--- src/rtl/pipe_pkg.sv ---
// Shared constants and types for the pipeline hazard controller.
// Forwarding-select encodings, multi-cycle FSM state type and the default
// register-address width.
package pipe_pkg;

    localparam int RA_W_DEF = 5;

    localparam logic [1:0] FWD_NONE = 2'b00;
    localparam logic [1:0] FWD_WB   = 2'b01;
    localparam logic [1:0] FWD_MEM  = 2'b10;

    typedef enum logic [0:0] {
        RUN  = 1'b0,
        BUSY = 1'b1
    } md_state_e;

endpackage

--- src/rtl/fwd_unit.sv ---
// EX-stage operand forwarding compare for one source register.
// MEM result wins over WB result; register 0 is never forwarded.
// Only instantiated when HAZARD_FWD_EN is defined.
module fwd_unit
    import pipe_pkg::*;
#(
    parameter int RA_W = RA_W_DEF
) (
    input  logic [RA_W-1:0] ex_r,
    input  logic [RA_W-1:0] mem_rd,
    input  logic            mem_regwrite,
    input  logic [RA_W-1:0] wb_rd,
    input  logic            wb_regwrite,
    output logic [1:0]      fwd
);

    // Pick the youngest in-flight producer of ex_r.
    always_comb begin
        fwd = FWD_NONE;
        if (mem_regwrite && (mem_rd != '0) && (mem_rd == ex_r)) begin
            fwd = FWD_MEM;
        end else if (wb_regwrite && (wb_rd != '0) && (wb_rd == ex_r)) begin
            fwd = FWD_WB;
        end
    end

endmodule

--- src/rtl/hazard_ctrl.sv ---
// Pipeline hazard and sequencing controller for the 5-stage CPU.
// Generates stall/flush controls for PC, IF/ID, ID/EX, EX/MEM and the EX
// operand forwarding selects, and holds the pipeline while a fixed-latency
// mul/div occupies EX (RUN/BUSY FSM plus down-counter).
// Build option: HAZARD_FWD_EN defined -> operand forwarding with load-use
// interlock only; undefined -> no forwarding, interlock on any EX/MEM
// producer that ID reads.
module hazard_ctrl
    import pipe_pkg::*;
#(
    parameter int MD_LAT = 8,
    parameter int RA_W   = RA_W_DEF
) (
    input  logic            clk,
    input  logic            rst,
    input  logic [RA_W-1:0] id_rs,
    input  logic [RA_W-1:0] id_rt,
    input  logic [RA_W-1:0] ex_rs,
    input  logic [RA_W-1:0] ex_rt,
    input  logic [RA_W-1:0] ex_rd,
    input  logic [RA_W-1:0] mem_rd,
    input  logic [RA_W-1:0] wb_rd,
    input  logic            ex_regwrite,
    input  logic            mem_regwrite,
    input  logic            wb_regwrite,
    input  logic            ex_memread,
    input  logic            ex_branch_taken,
    input  logic            ex_md_start,
    output logic            stall_f,
    output logic            stall_d,
    output logic            stall_e,
    output logic            flush_d,
    output logic            flush_e,
    output logic            flush_m,
    output logic [1:0]      fwd_a,
    output logic [1:0]      fwd_b,
    output logic            md_busy,
    output logic            md_done
);

    localparam int                CNT_W    = $clog2(MD_LAT);
    localparam logic [CNT_W-1:0] CNT_INIT = CNT_W'(MD_LAT - 1);
    localparam logic [CNT_W-1:0] CNT_ONE  = CNT_W'(1);

    md_state_e        state_q, state_d;
    logic [CNT_W-1:0] cnt_q, cnt_d;

    logic       id_dep_ex;
    logic       load_use;
    logic       raw_hazard;
    logic [1:0] fwd_a_c, fwd_b_c;
    logic       st_f, st_d, st_e, fl_d, fl_e, fl_m, done_c;

    assign id_dep_ex = (ex_rd != '0) && ((ex_rd == id_rs) || (ex_rd == id_rt));
    assign load_use  = ex_memread && id_dep_ex;

`ifdef HAZARD_FWD_EN
    logic unused_inputs;
    assign unused_inputs = ex_regwrite;

    assign raw_hazard = load_use;

    fwd_unit #(.RA_W(RA_W)) u_fwd_a (
        .ex_r         (ex_rs),
        .mem_rd       (mem_rd),
        .mem_regwrite (mem_regwrite),
        .wb_rd        (wb_rd),
        .wb_regwrite  (wb_regwrite),
        .fwd          (fwd_a_c)
    );

    fwd_unit #(.RA_W(RA_W)) u_fwd_b (
        .ex_r         (ex_rt),
        .mem_rd       (mem_rd),
        .mem_regwrite (mem_regwrite),
        .wb_rd        (wb_rd),
        .wb_regwrite  (wb_regwrite),
        .fwd          (fwd_b_c)
    );
`else
    // WB needs no interlock: the register file is write-first.
    logic unused_inputs;
    logic id_dep_mem;
    assign unused_inputs = ^{ex_rs, ex_rt, wb_rd, wb_regwrite};
    assign id_dep_mem    = (mem_rd != '0) && ((mem_rd == id_rs) || (mem_rd == id_rt));
    assign raw_hazard    = load_use || (ex_regwrite && id_dep_ex) ||
                           (mem_regwrite && id_dep_mem);
    assign fwd_a_c       = FWD_NONE;
    assign fwd_b_c       = FWD_NONE;
`endif

    // FSM next state and raw control outputs; branch beats mul/div start,
    // mul/div start beats data hazards, BUSY beats everything.
    always_comb begin
        state_d = state_q;
        cnt_d   = cnt_q;
        st_f    = 1'b0;
        st_d    = 1'b0;
        st_e    = 1'b0;
        fl_d    = 1'b0;
        fl_e    = 1'b0;
        fl_m    = 1'b0;
        done_c  = 1'b0;
        case (state_q)
            RUN: begin
                if (ex_branch_taken) begin
                    fl_d = 1'b1;
                    fl_e = 1'b1;
                end else if (ex_md_start) begin
                    st_f    = 1'b1;
                    st_d    = 1'b1;
                    st_e    = 1'b1;
                    fl_m    = 1'b1;
                    cnt_d   = CNT_INIT;
                    state_d = BUSY;
                end else if (raw_hazard) begin
                    st_f = 1'b1;
                    st_d = 1'b1;
                    fl_e = 1'b1;
                end
            end
            BUSY: begin
                if (cnt_q > CNT_ONE) begin
                    st_f  = 1'b1;
                    st_d  = 1'b1;
                    st_e  = 1'b1;
                    fl_m  = 1'b1;
                    cnt_d = cnt_q - CNT_ONE;
                end else begin
                    // Final EX cycle: let the mul/div advance out of EX.
                    done_c  = 1'b1;
                    cnt_d   = '0;
                    state_d = RUN;
                end
            end
            default: begin
                state_d = RUN;
                cnt_d   = '0;
            end
        endcase
        if (rst) begin
            state_d = RUN;
            cnt_d   = '0;
        end
    end

    // State and counter registers with synchronous reset.
    always_ff @(posedge clk) begin
        if (rst) begin
            state_q <= RUN;
            cnt_q   <= '0;
        end else begin
            state_q <= state_d;
            cnt_q   <= cnt_d;
        end
    end

    // All outputs are forced low while reset is asserted.
    assign stall_f = ~rst & st_f;
    assign stall_d = ~rst & st_d;
    assign stall_e = ~rst & st_e;
    assign flush_d = ~rst & fl_d;
    assign flush_e = ~rst & fl_e;
    assign flush_m = ~rst & fl_m;
    assign md_done = ~rst & done_c;
    assign md_busy = ~rst & (state_q == BUSY);
    assign fwd_a   = rst ? FWD_NONE : fwd_a_c;
    assign fwd_b   = rst ? FWD_NONE : fwd_b_c;

endmodule

--- config.mk ---
export PLATFORM = ihp-sg13g2
export DESIGN_NAME = hazard_ctrl
export DESIGN_NICKNAME = d
export VERILOG_FILES = /design/src/rtl/pipe_pkg.sv /design/src/rtl/fwd_unit.sv /design/src/rtl/hazard_ctrl.sv
export SDC_FILE = /design/constraint.sdc
export NUM_CORES = 1
export LEC_CHECK = 0
export BUFFER_PORTS_ARGS = -buffer_cell sg13g2_buf_2
export CORE_AREA = 18 18 81 84
export DETAILED_ROUTE_END_ITERATION = 16
export DIE_AREA = 0 0 99 102
export GPL_TIMING_DRIVEN = 0
export HOLD_SLACK_MARGIN = 0.03
export MAX_ROUTING_LAYER = Metal4
export SYNTH_ARGS = -nofsm -noshare
export SYNTH_HDL_FRONTEND = slang
export SYNTH_SLANG_ARGS = --single-unit
--- constraint.sdc ---
create_clock -name clk -period 0.8 [get_ports clk]
set_input_delay 0.12 -clock clk [delete_from_list [all_inputs] [get_ports clk]]
set_output_delay 0.12 -clock clk [all_outputs]
set_load 0.01 [all_outputs]
[Yosys cells after proc, flatten, opt, wreduce, memory -nomap -nowiden]
Index checks and enable logic that the tools add are counted.
Word-level totals
  register bits: 4
  input bits: 43
  output and inout port bits: 12
Operators by class
  $add $sub $neg: 1
  magnitude comparators: 1
  eq/ne operators: 6
  mux-type cells: 19
  bitwise logic cells: 8
  reductions and logical operators: 12
Operators with widths (count)
  5-bit equality test: 4
  1-bit two-way mux: 13
  5-bit nonzero test: 2
  3-bit two-way mux: 3
  1-bit bitwise AND: 6
  3-bit one-hot mux with 2 select lines: 1
  1-bit logical AND: 5
  1-bit logical OR: 4
  2-bit != test (second input constant): 2
  1-bit one-hot mux with 2 select lines: 2
  3-bit by 1-bit greater-than comparator with 1-bit output (second input constant): 1
  3-bit by 1-bit subtractor with 3-bit output (second input constant): 1
  1-bit NOT: 2
  2-bit AND reduction: 1

[Depth between registers and ports, before layout]
Gate-level depths: netlist (run 1).
  depth after elaboration: 11
  gate-level depth with buffers: 6
  gate-level depth less buffers: 5

[Worst setup path after synthesis (run 1)]
Ideal clock, no wire load.
  kind: register to output
  from: register state_q
  to: output stall_f
  arrival: 0.761 ns
  required time: 0.680 ns
  path slack: -0.081 ns
  cell stages (with the launch flop): 6
  buffers on the path: 1
  cells stage by stage: dfrbpq_1 -> inv_1 -> nand2_1 -> a21oi_1 -> nand3b_1 -> buf_1
On the way
  cells in the longest elaborated chain, start to end: 3
RTL lines
  start, declared: line hazard_ctrl.sv:45  | md_state_e state_q, state_d;
  start signal, assigned: line hazard_ctrl.sv:153  | state_q <= state_d;
  1-bit NOT
  1-bit one-hot mux with 2 select lines *
  1-bit bitwise AND *
  end, declared: line hazard_ctrl.sv:29  | output logic stall_f,
Every way passes the cells marked *; elsewhere a longest branch is shown, timed or not.

[Final worst setup path (run 1)]
  from: register state_q
  to: output stall_f
On the way
  cells in the longest elaborated chain, start to end: 3
RTL lines
  1-bit NOT
  1-bit one-hot mux with 2 select lines *: line hazard_ctrl.sv:104  | case (state_q)
  1-bit bitwise AND *: line hazard_ctrl.sv:159  | assign stall_f = ~rst & st_f;
Marks and branches as above.

==> summary.md, run 1 <==
### Clocking
- CTS tree: built
- count of clock tree sinks: 4
- CTS Buf Count: 3
- quantity of hold-fixing buffers added after cts: 0
- clock root buffer: buf_2
- number of buffers on the longest clock path: 2
- Clock Latency Late Sink: 150 ps
- CTS H-Tree Depth: 1
- Clk pin slew, worst setup/hold paths: 40 ps

### STA
- max-slew violation count: 0
- number of failing setup endpoints in the final timing report: 6
- setup repair after global routing missed its margin: true
- headroom to the max-slew limit: 93.11%
- Hold Violations, Final: 0
- clock skew: 8.202 ps
- Max Clk Rate: 999.9 MHz
- PnR worst setup slack: -200.1 ps
- pins over their fanout limit: 0
- crit path time final: 1000 ps
- final worst path period share: 125.0%
- Slew @ Worst Pin: 172.8 ps

### Die
- die height: 102 um
- top-level I/O count: 55
- tap cell count: 0
- Core ar.: 4010 um2
- Die W: 99 um
- # rows: 17
- starting density of the core: 24.48%
- Die ar.: 10100 um2

### Power
- Pleak: 154.3 nW
- Worst VDD drop: 3.502 mV
- portion of total power attributed to combinational logic: 38.7%
- register share of total power: 40.5%
- overall power consumption: 0.0007336 W
- power density over the cells: 434.8 nW/um2
- clock share of power: 20.7%
- Power Internal: 0.0005376 W
- Net Sw Power: 0.0001959 W
- switching power share of the total: 26.70%

### Outcome
- violations in the final reports: setup timing
- run status: complete, but fails checks

### Placed design
- placed wire-length estimate after detailed placement: 2494 um
- PortBufs: 33
- gpl congestion: 0.6385

### Drt
- average detailed-routed wire length per instance: 23.43 um
- final wirelength: 3139 um
- violation count after the first detailed-routing iteration: 58
- Post-DRT Antenna Nets: 0
- routed via count: 641
- Via density: 4.784
- number of iterations in the first detailed-routing pass: 4
- remaining design rule violation count: 0

### Worst setup path
- R2R Setup Slk: 20 ps
- critical path data required time: 680 ps
- critical path endpoint category: output pin
- critical path class: reg2out
- biggest fanout along the worst timing path: 5
- CP Launch Type: flip-flop
- arrival time at the worst endpoint: 880 ps

### Layout
- FILL cells: 266
- Inserted Diodes: 0
- highest-count cells in the layout ignoring fill and taps: buf_2 (29), xor2_1 (20), buf_1 (17)
- most common cell after layout, fill and taps aside: buf_2
- fraction of layout cells with a size suffix above 1: 41.04%
- final net count: 178
- signed area change from the synthesized netlist to the final layout: 71.90%
- core occupancy in the finished layout: 42.08%

### Logic synthesis
- count of cell types in the netlist: 21
- cell type with the largest total area after synthesis: xor2_1
- fraction of post-synthesis cell area in the top cell type by area: 29.58%
- cells after synthesis: 79
- dominant cells by area after synthesis: xor2_1 (30%), dfrbpq_1 (20%), nor3_1 (6.5%), a21oi_1 (5.5%), nand3b_1 (5.2%)
- mean area per synthesized cell: 12.43 um2
- share of the yosys chip area belonging to registers: 19.96%
- flops & latches, synth: 4
- post-synthesis instance area: 981.6 um2
- warning count from the yosys run: 1

### Run
- max-capacitance violation count: 0

### Global routing
- number of antenna violations at the first check in global routing: 0
- wire length of the first global-routing pass: 4521 um
- number of global-route vias before repair: 727
- global-route total usage across every layer: 5.702%
- maximum number of pins on one net before global-route repair: 9
- grt ovf: 0

### Hold path
- class of the tightest hold or removal check: in2reg

through the flow:
stage	setup slack, ps	hold slack [ps]	instance area [um2]	setup TNS [ps]	std cells
after floorplan	-22.56	275.6	1052	-22.56	85
after global placement	-220.9	290.1	1352	-513.8	118
after detailed placement	-240.8	266.1	1359	-609.2	119
after CTS	-207.9	116.2	1602	-827.5	132
after global routing	-287.4	112.4	1687	-1350	134
final	-200.1	112.9	1687	-744.8	134
layer usage:
layer,vias to the layer above,track usage (%),routed length [um]
Metal5,-,-,0
Metal3,14,6.689,1385
Metal2,262,9.920,1681
Metal1,365,-,-
Metal4,0,0.2351,72
cell families after synthesis:
logic type	after synthesis	synth area share, %
AO/OA/AOI/OAI	12	11.45
XOR/XNOR	20	29.58
buffers and inverters	11	8.134
flip-flops	4	19.96
multiplexers	1	1.849
other	2	1.479
AND/OR/NAND/NOR	29	27.54
final timing paths:
kind              startpoint       end  cells after the start
setup / recovery     state_q   stall_f                      6
hold / removal           rst   state_q                      2
setup reg to reg     state_q  cnt_q[1]                      5
hold reg to reg     cnt_q[0]  cnt_q[0]                      2
critical path, cell delays in order, from the launching register on:
cell	delay, ps
dfrbpq_2	220
nor3_2	110
nand3_1	90
or2_1	120
nand3b_1	50
buf_2	80
buf_2	70
Yosys cell counts, drive strengths merged:
cell	count
nor2b	1
inv	4
mux2	1
nand3	2
o21ai	4
xor2	20
buf	7
nand3b	4
tielo	1
nor3	7
tiehi	1
a21oi	6
nor2	7
a22oi	2
nand2	2
nand2b	1
nor4	3
dfrbpq	4
or2	2
power by group through the flow:
stage / clock network [W] / registers, W / logic [W]
floorplan: 0 / 0.000301 / 0.000116
global placement: 0 / 0.000303 / 0.000206
detailed placement: 0 / 0.000303 / 0.000214
CTS: 0.000153 / 0.000297 / 0.000261
global route: 0.000165 / 0.000298 / 0.000310
finish: 0.000152 / 0.000297 / 0.000284
flip-flops by register name (all words and copies together) (netlist names):
signal and count:
cnt_q 3, state_q 1
cell type report:
| class | count | area, um2 | share of cell area (%) |
|---|---|---|---|
| plain buffers | 7 | 59.88 | 3.548 |
| clock buffers | 4 | 34.47 | 2.043 |
| inverters | 4 | 23.59 | 1.398 |
| multi-input cells | 62 | 769.3 | 45.59 |
| flip-flops and latches | 4 | 201.4 | 11.94 |
| tie cells | 8 | 58.06 | 3.441 |
| repair buffers | 45 | 540.7 | 32.04 |
timing repair:
item,4_1_cts,5_1_grt
setup buffers,9,2
resized for setup,13,7
pin swaps,14,16
setup endpoints to repair,7,8
No activity file was read; power rests on OpenSTA's default activity.
==> inputs of run 2 (changes only) <==
GPL_TIMING_DRIVEN = default   (was 0)
==> summary.md, run 2 (synthesis results as in run 1) <==
### Worst setup path
- critical path data required time: 680 ps, about the same
- critical path class: reg2out, unchanged
- biggest fanout along the worst timing path: 3, was 5
- critical path endpoint category: output pin, unchanged
- arrival time at the worst endpoint: 820 ps, was 880 ps
- CP Launch Type: flip-flop, unchanged

### Layout
- Inserted Diodes: 0, unchanged
- highest-count cells in the layout ignoring fill and taps: buf_2 (38), xor2_1 (20), buf_1 (15), was buf_2 (29), xor2_1 (20), buf_1 (17)
- register with the most flip-flops: cnt_q, unchanged
- FILL cells: 279, was 266
- most common cell after layout, fill and taps aside: buf_2, unchanged
- flip-flop count of the largest register after layout: 3, unchanged
- post-route standard cell area excluding fillers: 1542 um2, was 1687 um2
- Top Registers: cnt_q (3), state_q (1), unchanged
- final net count: 177, was 178
- fraction of layout cells with a size suffix above 1: 41.35%, was 41.04%
- signed area change from the synthesized netlist to the final layout: 57.12%, was 71.90%

### Die
- Die W: 99 um, unchanged
- starting density of the core: 24.48%, unchanged
- tap cell count: 0, unchanged
- Core ar.: 4010 um2, unchanged
- top-level I/O count: 55, unchanged
- Die ar.: 10100 um2, unchanged
- die height: 102 um, unchanged
- # rows: 17, unchanged

### Drt
- remaining design rule violation count: 0, unchanged
- Metal4 wire length: 21 um, was 72 um
- uppermost layer routed: Metal4, unchanged
- Post-DRT Antenna Nets: 0, unchanged
- final wirelength: 2945 um, was 3139 um
- length of routed wiring on Metal2: 1550 um, was 1681 um
- Via density: 4.857, was 4.784
- number of iterations in the first detailed-routing pass: 4, unchanged
- average detailed-routed wire length per instance: 22.14 um, was 23.43 um
- routed via count: 646, was 641
- Metal3 wire length: 1374 um, was 1385 um
- violation count after the first detailed-routing iteration: 19, was 58

### STA
- number of failing setup endpoints in the final timing report: 9, was 6
- Hold Violations, Final: 0, unchanged
- max-slew violation count: 0, unchanged
- Max Clk Rate: 1059 MHz, was 999.9 MHz
- crit path time final: 944.1 ps, was 1000 ps
- clock skew: 9.824 ps, was 8.202 ps
- pins over their fanout limit: 0, unchanged
- setup repair after global routing missed its margin: true, unchanged
- PnR worst setup slack: -144.1 ps, was -200.1 ps
- final worst path period share: 118.0%, was 125.0%
- headroom to the max-slew limit: 91.80%, was 93.11%
- Slew @ Worst Pin: 205.6 ps, was 172.8 ps

### Outcome
- run status: complete, but fails checks, unchanged
- violations in the final reports: setup timing, unchanged

### Placed design
- placed wire-length estimate after detailed placement: 2508 um, was 2494 um
- gpl congestion: 0.6408, was 0.6385
- Post-Place Cell Area: 1412 um2, was 1359 um2
- minimum setup slack after placement: -156.8 ps, was -240.8 ps
- PortBufs: 34, was 33

### Hold path
- class of the tightest hold or removal check: in2reg, unchanged

### Clocking
- CTS H-Tree Depth: 1, unchanged
- CTS tree: built, unchanged
- number of buffers on the longest clock path: 2, unchanged
- clock root buffer: buf_2, unchanged
- count of clock tree sinks: 4, unchanged
- quantity of hold-fixing buffers added after cts: 0, unchanged
- Clk pin slew, worst setup/hold paths: 40 ps, about the same
- CTS Buf Count: 3, unchanged
- Clock Latency Late Sink: 150 ps, about the same

### Global routing
- number of antenna violations at the first check in global routing: 0, unchanged
- grt ovf: 0, unchanged
- number of global-route vias before repair: 726, was 727
- global-route total usage across every layer: 5.616%, was 5.702%
- maximum number of pins on one net before global-route repair: 6, was 9
- wire length of the first global-routing pass: 4442 um, was 4521 um

### Power
- Pleak: 158.9 nW, was 154.3 nW
- Worst VDD drop: 5.091 mV, was 3.502 mV
- overall power consumption: 0.0006914 W, was 0.0007336 W
- power density over the cells: 448.3 nW/um2, was 434.8 nW/um2

### Run
- max-capacitance violation count: 0, unchanged

-- run 2: path summary, 6_finish.rpt --
kind                 start  endpoint  slack (ps)  cells after the start
setup / recovery   state_q   stall_f        -140                      6
hold / removal         rst   state_q         270                      3
setup reg to reg   state_q  cnt_q[1]           0                      6
hold reg to reg   cnt_q[0]  cnt_q[0]         380                      2
-- run 2: area by class of cell --
class / count / area (um2) / area share [%]
Sequential cell: 4 / 201.4 / 13.06
Multi-Input combinational cell: 62 / 758.4 / 49.18
Timing Repair Buffer: 51 / 466.3 / 30.24
Clock buffer: 4 / 34.47 / 2.235
Tie cell: 8 / 58.06 / 3.765
Inverter: 4 / 23.59 / 1.529
-- run 2: through the flow --
stage | instances | hold WS [ps] | TNS, ps | utilization [%]
after detailed placement | 127 | 368.6 | -455.7 | 35.20
after global routing | 133 | 259.0 | -1462 | 38.46
final | 133 | 268.7 | -875.6 | 38.46
after global placement | 127 | 358.3 | -398.5 | 35.20
after floorplan | 85 | 275.6 | -22.56 | -
after CTS | 134 | 240.4 | -980.8 | 38.24
-- run 2: timing repair --
item,CTS,global route
pin swaps,4,6
gates cloned,0,0
gates resized for setup,8,4
endpoints found under the setup margin,9,12
setup buffers,3,0
endpoints found under the hold margin,0,0
-- run 2: layer usage --
layer | vias up | global-route usage (%)
Metal5 | - | -
Metal4 | 0 | 0
Metal3 | 6 | 7.061
Metal2 | 279 | 9.403
Metal1 | 361 | -
-- run 2: power breakdown --
| group | total (W) | switching (W) | internal (W) |
|---|---|---|---|
| combinational | 0.000247 | 0.000119 | 0.000128 |
| sequential | 0.000297 | 0.00000646 | 0.000291 |
| clock | 0.000147 | 0.0000592 | 0.0000873 |
-- run 2: critical path, stage by stage (launching register included) --
cell and delay [ps]:
dfrbpq_2 210, buf_8 80, inv_2 50, nand2_2 40, a21oi_2 60, nand3b_1 130, buf_2 110
==> inputs of run 3 (changes only) <==
BUFFER_PORTS_ARGS = -buffer_cell sg13g2_buf_1   (was -buffer_cell sg13g2_buf_2)
==> summary.md, run 3 (synthesis results as in run 1) <==
### Outcome
- run status: complete, but fails checks, unchanged
- violations in the final reports: setup timing, unchanged

### Die
- die height: 102 um, unchanged
- # rows: 17, unchanged
- tap cell count: 0, unchanged
- top-level I/O count: 55, unchanged
- Die W: 99 um, unchanged
- starting density of the core: 24.48%, unchanged
- Core ar.: 4010 um2, unchanged
- Die ar.: 10100 um2, unchanged

### Power
- Worst VDD drop: 3.492 mV, was 5.091 mV
- Power Internal: 0.0005815 W, was 0.0005061 W
- power density over the cells: 410.7 nW/um2, was 448.3 nW/um2
- register share of total power: 38.1%, was 43.0%
- Net Sw Power: 0.0002016 W, was 0.0001851 W
- portion of total power attributed to combinational logic: 43.9%, was 35.8%
- clock share of power: 18.1%, was 21.2%
- Pleak: 148.5 nW, was 158.9 nW
- switching power share of the total: 25.73%, was 26.78%

### STA
- final-layout setup total negative slack: -1006 ps, was -875.6 ps
- setup repair after global routing missed its margin: true, unchanged
- clock skew: 8.364 ps, was 9.824 ps
- Max Clk Rate: 1025 MHz, was 1059 MHz
- crit path time final: 975.5 ps, was 944.1 ps
- pins over their fanout limit: 0, unchanged
- max-slew violation count: 0, unchanged
- Slew @ Worst Pin: 183.1 ps, was 205.6 ps
- final worst path period share: 121.9%, was 118.0%
- headroom to the max-slew limit: 92.70%, was 91.80%
- number of failing setup endpoints in the final timing report: 10, was 9
- PnR worst setup slack: -175.5 ps, was -144.1 ps
- Hold Violations, Final: 0, unchanged

### Placed design
- placed wire-length estimate after detailed placement: 2576 um, was 2508 um
- dpl cells: 129, was 127
- gpl congestion: 0.6324, was 0.6408
- PortBufs: 34, unchanged

### Clocking
- CTS Buf Count: 3, unchanged
- count of clock tree sinks: 4, unchanged
- quantity of hold-fixing buffers added after cts: 0, unchanged
- clock root buffer: buf_2, unchanged
- Clk pin slew, worst setup/hold paths: 40 ps, about the same
- CTS tree: built, unchanged
- number of buffers on the longest clock path: 2, unchanged
- CTS H-Tree Depth: 1, unchanged
- Clock Latency Late Sink: 140 ps, was 150 ps

### Worst setup path
- crit-path max cell delay: 200 ps, was 210 ps
- critical path data required time: 680 ps, about the same
- worst-case reg-to-reg path depth: 8, was 6
- total buffers and inverters traversed by the critical path: 3, unchanged
- Slowest cell on crit path: nor4_2, was dfrbpq_2
- CP Launch Type: input port, was flip-flop
- critical path endpoint category: output pin, unchanged
- Worst path top cell family by delay: simple AND/OR/NAND/NOR gates, was buffers and inverters
- arrival time at the worst endpoint: 860 ps, was 820 ps
- biggest fanout along the worst timing path: 3, unchanged
- cell-by-cell trace of the critical path: buf_16, buf_8, nor4_2, a21oi_2, nand3b_1, nand3b_1, buf_2, was buf_8, inv_2, nand2_2, a21oi_2, nand3b_1, buf_2
- most common cell type on the critical path: nand3b_1
- critical path class: in2out, was reg2out
- number of cells on the critical path: 7, was 6

### Layout
- final cell count without fillers: 138, was 133
- register with the most flip-flops: cnt_q, unchanged
- fraction of layout cells with a size suffix above 1: 40.58%, was 41.35%
- most common cell after layout, fill and taps aside: buf_1, was buf_2
- Top Registers: cnt_q (3), state_q (1), unchanged
- Inserted Diodes: 0, unchanged
- signed area change from the synthesized netlist to the final layout: 94.27%, was 57.12%
- final net count: 182, was 177
- flip-flop count of the largest register after layout: 3, unchanged
- highest-count cells in the layout ignoring fill and taps: buf_1 (23), xor2_1 (20), buf_2 (19), was buf_2 (38), xor2_1 (20), buf_1 (15)

### Drt
- Via density: 5.145, was 4.857
- routed via count: 710, was 646
- number of iterations in the first detailed-routing pass: 4, unchanged
- remaining design rule violation count: 0, unchanged
- average detailed-routed wire length per instance: 25.49 um, was 22.14 um
- Post-DRT Antenna Nets: 0, unchanged
- violation count after the first detailed-routing iteration: 41, was 19
- final wirelength: 3517 um, was 2945 um

### Global routing
- number of global-route vias before repair: 711, was 726
- grt ovf: 0, unchanged
- maximum number of pins on one net before global-route repair: 9, was 6
- global-route total usage across every layer: 6.134%, was 5.616%
- number of antenna violations at the first check in global routing: 0, unchanged
- wire length of the first global-routing pass: 4788 um, was 4442 um

### Run
- max-capacitance violation count: 0, unchanged

### Hold path
- Hold Path Cell Cnt: 3, unchanged
- class of the tightest hold or removal check: in2reg, unchanged

==> run 3: cell types whose count changed in the layout (fill, tap and decap cells not counted), sizes merged <==
cell / previous run / this run
buf: 55 / 60
==> run 3: layout make-up <==
cell class                 count  area, um2
sequential                     4      201.4
inverter                       4      34.47
tie                            8      58.06
clock buffer                   4      34.47
fill                         247       2103
timing repair buffer          56      794.7
multi-input combinational     62      783.8
==> run 3: final timing paths <==
path,to,slack (ps),start
setup / recovery,stall_f,-180,ex_rd[4]
hold / removal,cnt_q[0],310,rst
setup reg to reg,cnt_q[2],-110,state_q
hold reg to reg,cnt_q[0],380,cnt_q[0]
==> run 3: through the flow <==
stage	power [W]	hold slack, ps	utilization, %	instance area [um2]	setup slack (ps)
final	0.0007832	314.5	47.56	1907	-175.5
after global routing	0.0008308	324.2	47.56	1907	-247.8
after CTS	0.0007108	298.1	41.31	1657	-143.4
after detailed placement	0.0005090	365.3	34.03	1364	-240.3
after global placement	0.0005032	356.2	34.03	1364	-159.5
after floorplan	0.0004162	275.6	-	1052	-22.56
==> run 3: tightest hold or removal path, stage by stage <==
cell     delay [ps]
buf_1            90
buf_2           160
a21oi_1          50
==> run 3: power groups by stage <==
| stage | Clock, W | Combinational (W) | Sequential, W |
|---|---|---|---|
| global route | 0.000164 | 0.000368 | 0.000299 |
| global placement | 0 | 0.000206 | 0.000297 |
| CTS | 0.000143 | 0.000270 | 0.000297 |
| detailed placement | 0 | 0.000211 | 0.000298 |
| floorplan | 0 | 0.000116 | 0.000301 |
| finish | 0.000142 | 0.000344 | 0.000298 |
==> run 3: what timing repair did <==
item	in CTS	in global routing
cloned	0	0
resized for setup	43	26
endpoints found under the setup margin	9	11
pin swaps	31	16
setup buffers	3	2
==> run 3: layer usage <==
| layer | up-vias | GRT usage, % | wire, um |
|---|---|---|---|
| Metal1 | 373 | - | - |
| Metal2 | 321 | 11.52 | 2002 |
| Metal5 | - | - | 0 |
| Metal3 | 16 | 6.726 | 1447 |
| Metal4 | 0 | 0 | 66 |
